==> src/rtl/cmp_pkg.sv <==
// cmp_pkg: op and FSM state encodings plus legal-op helper for the iterative comparator
package cmp_pkg;
    localparam logic [2:0] CMP_EQ  = 3'b000;
    localparam logic [2:0] CMP_NE  = 3'b001;
    localparam logic [2:0] CMP_LT  = 3'b100;
    localparam logic [2:0] CMP_GE  = 3'b101;
    localparam logic [2:0] CMP_LTU = 3'b110;
    localparam logic [2:0] CMP_GEU = 3'b111;
    localparam logic [1:0] S_IDLE = 2'd0;
    localparam logic [1:0] S_RUN  = 2'd1;
    localparam logic [1:0] S_DONE = 2'd2;
    function automatic logic op_legal(input logic [2:0] op);
        return op[2] || !op[1];
    endfunction
endpackage

==> src/rtl/cmp_chunk_nb.sv <==
// cmp_chunk_nb: combinational unsigned compare of one CHUNK-bit slice
module cmp_chunk_nb #(
    parameter int CHUNK = 8
) (
    input  logic [CHUNK-1:0] a,
    input  logic [CHUNK-1:0] b,
    output logic             lt,
    output logic             eq
);
    assign lt = a < b;
    assign eq = a == b;
endmodule

==> src/rtl/compare_iter_nb.sv <==
// compare_iter_nb: iterative RISC-V branch/set comparator, CHUNK bits per cycle, MSB chunk first
// Define CMP_EARLY_EXIT_EN to leave RUN on the first differing chunk (data-dependent latency).
module compare_iter_nb
    import cmp_pkg::*;
#(
    parameter int N     = 32,
    parameter int CHUNK = 8
) (
    input  logic         clk_i,
    input  logic         rstn_i,
    input  logic         in_valid_i,
    output logic         in_ready_o,
    input  logic [N-1:0] a_i,
    input  logic [N-1:0] b_i,
    input  logic [2:0]   op_i,
    output logic         out_valid_o,
    input  logic         out_ready_i,
    output logic [N-1:0] r_o,
    output logic         err_o
);
    localparam int K  = N / CHUNK;
    localparam int IW = (K > 1) ? $clog2(K) : 1;
    localparam logic [IW-1:0] LAST = IW'(K - 1);

    generate
        if (CHUNK < 1 || CHUNK > N || (N % CHUNK) != 0) begin : g_bad_cfg
            $error("compare_iter_nb: N must be a multiple of CHUNK, 1 <= CHUNK <= N");
        end
    endgenerate

    logic [1:0]       state;
    logic [N-1:0]     a_q, b_q;
    logic [2:0]       op_q;
    logic [IW-1:0]    idx;
    logic             decided, lt_q, r_q, err_q;
    logic [CHUNK-1:0] ca, cb;
    logic             c_lt, c_eq, sign_diff, diff, cur_lt, fin_eq, fin_lt, outcome, last;

    assign ca = a_q[idx*CHUNK +: CHUNK];
    assign cb = b_q[idx*CHUNK +: CHUNK];

    cmp_chunk_nb #(.CHUNK(CHUNK)) u_chunk (.a(ca), .b(cb), .lt(c_lt), .eq(c_eq));

    // Signed ops with differing sign bits are decided on the MSB chunk alone.
    always_comb begin
        sign_diff = (idx == LAST) && (op_q == CMP_LT || op_q == CMP_GE) && (a_q[N-1] ^ b_q[N-1]);
        diff      = sign_diff || !c_eq;
        cur_lt    = sign_diff ? a_q[N-1] : c_lt;
        fin_eq    = !(decided || diff);
        fin_lt    = decided ? lt_q : cur_lt;
        outcome   = (op_q == CMP_EQ) ? fin_eq :
                    (op_q == CMP_NE) ? !fin_eq :
                    (op_q == CMP_LT || op_q == CMP_LTU) ? fin_lt :
                    (op_q == CMP_GE || op_q == CMP_GEU) ? !fin_lt : 1'b0;
`ifdef CMP_EARLY_EXIT_EN
        last      = (idx == '0) || (diff && op_legal(op_q));
`else
        last      = (idx == '0);
`endif
    end

    always_ff @(posedge clk_i or negedge rstn_i) begin
        if (!rstn_i) begin
            state   <= S_IDLE;
            a_q     <= '0;
            b_q     <= '0;
            op_q    <= '0;
            idx     <= '0;
            decided <= 1'b0;
            lt_q    <= 1'b0;
            r_q     <= 1'b0;
            err_q   <= 1'b0;
        end else begin
            case (state)
                S_IDLE: if (in_valid_i) begin
                    a_q     <= a_i;
                    b_q     <= b_i;
                    op_q    <= op_i;
                    idx     <= LAST;
                    decided <= 1'b0;
                    lt_q    <= 1'b0;
                    state   <= S_RUN;
                end
                S_RUN: begin
                    if (!decided && diff) begin
                        decided <= 1'b1;
                        lt_q    <= cur_lt;
                    end
                    if (last) begin
                        r_q   <= outcome;
                        err_q <= !op_legal(op_q);
                        state <= S_DONE;
                    end else begin
                        idx <= idx - 1'b1;
                    end
                end
                S_DONE: if (out_ready_i) state <= S_IDLE;
                default: state <= S_IDLE;
            endcase
        end
    end

    assign in_ready_o  = state == S_IDLE;
    assign out_valid_o = state == S_DONE;
    assign r_o         = {{(N-1){1'b0}}, r_q};
    assign err_o       = err_q;
endmodule

==> config.mk <==
export PLATFORM = ihp-sg13g2
export DESIGN_NAME = compare_iter_nb
export DESIGN_NICKNAME = d
export VERILOG_FILES = /design/src/rtl/cmp_pkg.sv /design/src/rtl/cmp_chunk_nb.sv /design/src/rtl/compare_iter_nb.sv
export SDC_FILE = /design/constraint.sdc
export NUM_CORES = 1
export LEC_CHECK = 0
export BUFFER_PORTS_ARGS = -buffer_cell sg13g2_buf_1
export CORE_MARGIN = 20
export CORE_UTILIZATION = 54
export CTS_CLUSTER_SIZE = 7
export DETAILED_ROUTE_END_ITERATION = 16
export PLACE_DENSITY = 0.83
export SYNTH_ARGS = -nofsm -noshare
export SYNTH_HDL_FRONTEND = slang
export SYNTH_HIERARCHICAL = 1
export SYNTH_SLANG_ARGS = --single-unit
==> constraint.sdc <==
create_clock -name clk_i -period 2.4 [get_ports clk_i]
set_input_delay 0.12 -clock clk_i [delete_from_list [all_inputs] [get_ports clk_i]]
set_output_delay 0.12 -clock clk_i [all_outputs]
set_load 0.01 [all_outputs]
==> impl_metrics.ini, run 1 <==
[clock_tree]
cts_inserted_buffers = 17
clock_sinks = 75
post_cts.repair.setup_buffers = 0
cts_resized = 0
clk_latency_ns = 0.34
postCtsHoldBufs = 66
root_buffer = buf_4
clk_path_buf_depth = 2
htree_levels = 4
cts_tree = done
path_clk_slew_ns = 0.03

[layout]
seqCellArea_um2 = 3670
fillCellCount = 495
final_nets = 539
area_growth_syn_to_layout_pct = 27.8
diodes = 0
drive_gt1_frac = 0.0594
final_common_cell = buf_1
layout_common_cells = buf_1, dfrbpq_1, mux2_1, dlygate4sd3_1, tielo
multiInputGateArea_um2 = 2670
fin_cells = 471

[yosys]
ys_seq_elements = 75
avgSynthCellArea_um2 = 23.8
yosysWarnings = 4
synth_cell_types = 34
syn_area_um2 = 6960
synthCells = 292
ys_seq_area_frac = 0.528

[status]
status = finished, violations left
violations = fanout limit

[timing]
tightest_slew_ns = 0.313
period_share = 0.937
drv_fanout = 1
fin_setup_tns_ns = 0
whs_ns = 0.0224
fmax_mhz = 445
finalMaxSlewViolations = 0
rsz0062_at_grt = no
setup_violations = 0
final.min_clock_period_ns = 2.25
max-slew-margin-rel = 0.875
hold_violations = 0
worst_slack_ns = 0.151
finClkSkew_ns = 0.00776

[global_route]
grt-ovfl-total = 0
grt_max_degree = 17
globalRouteTotalUtil = 0.0824
antenna_found_initial = 0
grt_pass1_vias = 2921
grt_pass1_wl_um = 21300

[place]
gp_congestion = 0.557
place_ws_ns = 0.223
numPortBuffers = 74
dp.cells = 381
post-dp-hpwl_um = 10100

[drt]
drtAntennaViolNets = 0
avgViaCountPerCell = 6.00
wl_metal3_um = 5710
drt_iter0_drc = 193
first_pass_iters = 4
routed_wl_um = 14500
wl_per_cell_um = 30.8
vias = 2828
wl_metal2_um = 8060
route.detailed.drc = 0
wl_metal4_um = 747

[floorplanning]
die_h_um = 154
taps = 0
die_w_um = 154
dieArea_um2 = 23600
core_um2 = 12400
io_pins = 106
rows = 29
start_util = 0.561

[worst_setup_path]
end_kind = register
crit_start = idx[0]
cp-endpoint = r_q
reg2reg_slack_ns = 0.15
path_class = register to register
cp-start-kind = register
cp_data_arrival_time_ns = 2.46
r2r-end = r_q
crit_fanout = 8
regToRegStartpoint = idx[0]
worstPathRequired_ns = 2.61
reg2reg_depth = 12

[run]
drv_cap = 0

[pwr]
vdd_ir_drop_max_v = 0.00684
power.density_nw_per_um2 = 640
leakage_uw = 0.302
p_total_uw = 5700

[min_path]
hp-class = primary input to asynchronous set/reset pin
[registers in the layout (all words and copies together), names as in the netlist]
signal,flops
a_q,32
b_q,32
decided,1
err_o,1
idx,2
lt_q,1
op_q,3
r_q,1
state,2
[layer usage]
layer   share of wire  vias to the layer above  track usage
Metal1              -                     1408            -
Metal2           0.55                     1302        0.229
Metal3           0.39                      118        0.114
Metal4          0.051                        0      0.00175
Metal5              0                        -            0
[how the worst min path moves through the flow]
| stage | endpoint | slack [ns] |
|---|---|---|
| after global routing | b_q[28] | 0.0006 |
| after global placement | err_o | 0.27 |
| final | b_q[28] | 0.02 |
| after CTS | a_q[29] | 0.0008 |
| after floorplan | a_q[0] | 0.22 |
| after detailed placement | err_o | 0.28 |
[cells in the mapped netlist, drive strengths merged]
library cell,instances,share of area
dfrbpq,75,0.53
mux2,70,0.18
buf,45,0.082
mux4,16,0.088
nand2b,14,0.019
nor2b,12,0.017
nand2,9,0.0094
o21ai,9,0.012
a21oi,7,0.0091
nor2,6,0.0068
inv,5,0.0057
nand4,4,0.0063
nor3,4,0.0063
or2,3,0.0042
and4,2,0.0042
nor4,2,0.0047
xor2,2,0.0042
a221oi,1,0.0021
and2,1,0.0013
nand3,1,0.0013
nand3b,1,0.0018
or4,1,0.0021
tielo,1,0.0010
xnor2,1,0.0021
[logic make-up (layout without fill, tap and decap cells)]
kind of cell,Yosys count,count (layout),synth area share
XOR/XNOR,3,3,0.00625
flip-flops,75,75,0.528
multiplexers,86,86,0.270
buffers and inverters,50,199,0.0876
other,1,31,0.00104
AO/OA/AOI/OAI,17,17,0.0229
AND/OR/NAND/NOR,60,60,0.0844
[metrics by stage]
step	util	cell area, um2
3_3_place_gp	0.593	7370
6_report	0.717	8900
2_1_floorplan	-	7180
3_5_place_dp	0.593	7370
4_1_cts	0.714	8870
5_1_grt	0.717	8900
[where the power goes]
group / internal, uW / total (uW) / switching (uW)
Sequential: 2550 / 2880 / 323
Clock: 508 / 839 / 330
Combinational: 1180 / 1980 / 805
Total: 4240 / 5700 / 1460
[worst max-delay path, cell delays in order (launching register included)]
cell,delay (ns)
dfrbpq_1,0.35
buf_1,0.26
mux4_1,0.24
nor2b_2,0.15
nand2_1,0.10
nand4_1,0.08
nand4_1,0.13
a221oi_1,0.33
nor2b_1,0.17
o21ai_1,0.05
nand4_1,0.06
mux2_1,0.17
nand2b_1,0.04
[layout make-up]
cell class,instances,share of cell area
clock buffers,17,0.0440
clock inverters,5,0.00306
inverters,5,0.00449
multi-input cells,166,0.300
flip-flops and latches,75,0.413
tie cells,31,0.0253
repair buffers,172,0.210
Note: power is estimated with default switching activity, not from simulation.
==> run 2, diff against run 1 <==
BUFFER_PORTS_ARGS = not set   (was -buffer_cell sg13g2_buf_1)
CORE_UTILIZATION = 55   (was 54)
DONT_BUFFER_PORTS = 1   (was not set)
PLACE_DENSITY = 0.74   (was 0.83)
==> run 2 against run 1 <==
The flow still finishes with violations (fanout limit). Die area shrank 1.4%. Combinational power fell by 5%. Clock power fell by 0.5%. Utilization decreased by 3.4 points. Non-clock buffer count decreased by 73. Setup slack improved by 0.18 ns. Clock-buffer cell count unchanged. Power down 2.0%. Cell count decreased by 15%. Routed wire length shrank 11%. Critical path type unchanged. Largest power group unchanged.
==> impl_metrics.ini, run 2 (same netlist as run 1, synthesis figures left out) <==
[status]
status = finished, violations left
violations = fanout limit

[worst_setup_path]
crit_fanout = 8
r2r-end = r_q
path_cells = buf_2 -> mux4_1 -> nor2b_2 -> o21ai_1 -> nand4_1 -> nand4_1 -> a221oi_1 -> nor2b_1 -> o21ai_1 -> nand4_1 -> mux2_1 -> nand2b_1
slowest_delay_ns = 0.33
cp_data_arrival_time_ns = 2.28
cp-start-kind = register
crit_family = simple AND/OR/NAND/NOR gates
cp.depth = 12
crit_start = idx[0]
reg2reg_slack_ns = 0.33
slowest_stage = dfrbpq_1
critical_path.most_common_cell = nand4_1
regToRegStartpoint = idx[0]
reg2reg_depth = 12
crit_buf_inv = 1
cp-endpoint = r_q
end_kind = register
worstPathRequired_ns = 2.61
path_class = register to register

[place]
gp_congestion = 0.543
post-dp-hpwl_um = 8740
numPortBuffers = 0
dp.cells = 292

[drt]
route.detailed.drc = 0
routed_wl_um = 12900
drtAntennaViolNets = 0
drt_iter0_drc = 71
first_pass_iters = 6
wl_per_cell_um = 32.4
wl_metal3_um = 5920
vias = 2389
wl_metal2_um = 6720
wl_metal4_um = 240
avgViaCountPerCell = 6.00

[clock_tree]
cts_resized = 0
cts_tree = done
clk_latency_ns = 0.33
postCtsHoldBufs = 70
post_cts.repair.setup_buffers = 0
htree_levels = 4
clk_path_buf_depth = 2
root_buffer = buf_4
path_clk_slew_ns = 0.03
cts_inserted_buffers = 17
clock_sinks = 75

[layout]
drive_gt1_frac = 0.0754
area_growth_syn_to_layout_pct = 20.7
fin_cells = 398
final_common_cell = dfrbpq_1
fillCellCount = 515
seqCellArea_um2 = 3670
diodes = 0
largestRegisters = a_q x32, b_q x32, op_q x3
final_nets = 466
layout_common_cells = dfrbpq_1, mux2_1, dlygate4sd3_1, tielo, buf_1
fin_util = 0.683
multiInputGateArea_um2 = 2670

[timing]
finalMaxSlewViolations = 0
final.min_clock_period_ns = 2.07
period_share = 0.861
finClkSkew_ns = 0.00296
rsz0062_at_grt = no
drv_fanout = 1
tightest_slew_ns = 0.252
fmax_mhz = 484
hold_violations = 0
fin_setup_tns_ns = 0
max-slew-margin-rel = 0.899
setup_violations = 0

[pwr]
swShare = 0.244
power.density_nw_per_um2 = 665
p_int_uw = 4220
vdd_ir_drop_max_v = 0.00588
seq_power_share = 0.511
pwr-share-clk = 0.149
leakage_uw = 0.323
pwr-share-comb = 0.339
switchingPower_uw = 1370

[floorplanning]
start_util = 0.565
rows = 29
io_pins = 106
core_um2 = 12300
dieArea_um2 = 23300
die_h_um = 153
taps = 0
die_w_um = 153

[global_route]
grt_util_metal4 = 0.00215
metal2_usage = 0.179
use_metal3 = 0.119
top_usage_layer = Metal2
antenna_found_initial = 0
grt_max_degree = 76
globalRouteTotalUtil = 0.0733
grt-ovfl-total = 0
grt_pass1_vias = 2638
grt_pass1_wl_um = 19100

[run]
drv_cap = 0

[min_path]
hp-class = primary input to register
[run 2: power by group through the flow]
stage | logic [uW] | registers [uW] | clock network (uW)
floorplan | 1750 | 2730 | 0
global placement | 1730 | 2880 | 0
detailed placement | 1780 | 2870 | 0
CTS | 1870 | 2870 | 847
global route | 2040 | 2910 | 890
finish | 1890 | 2860 | 835
[run 2: how the worst min path moves through the flow]
stage               slack, ns  depth (start not counted)        from       to
finish                   0.03                          3  in_valid_i   idx[1]
global route             0.04                          3  in_valid_i   idx[1]
CTS                      0.02                          3  in_valid_i   idx[1]
detailed placement       0.25                          1      a_i[2]   a_q[2]
global placement         0.25                          1     a_i[29]  a_q[29]
floorplan                0.22                          0      rstn_i   a_q[0]
[run 2: area by class of cell]
| class | count | area share |
|---|---|---|
| multi-input combinational | 166 | 0.318 |
| clock inverter | 5 | 0.00324 |
| tie | 31 | 0.0268 |
| timing repair buffer | 99 | 0.164 |
| clock buffer | 17 | 0.0466 |
| inverter | 5 | 0.00475 |
| sequential | 75 | 0.437 |
[run 2: layer usage]
metal   share of wire  vias to the layer above
Metal1              -                     1261
Metal5              0                        -
Metal4          0.019                        0
Metal3           0.46                       28
Metal2           0.52                     1100
[run 2: worst register-to-register path, delay by kind of cell (launching register included)]
family                 cells  stage delay (ns)
AND/OR/NAND/NOR            6             0.58
AO/OA/AOI/OAI              3             0.43
multiplexers               2             0.38
flip-flops                 1             0.33
buffers and inverters      1             0.24
[run 2: metrics by stage]
stage | power, uW | cell area [um2] | hold slack [ns] | setup WS [ns]
floorplan | 4480 | 7180 | 0.217 | 0.615
global placement | 4610 | 6740 | 0.250 | 0.416
detailed placement | 4650 | 6740 | 0.250 | 0.351
CTS | 5590 | 8300 | 0.0184 | 0.312
global route | 5850 | 8400 | 0.0355 | 0.194
finish | 5580 | 8400 | 0.0315 | 0.334
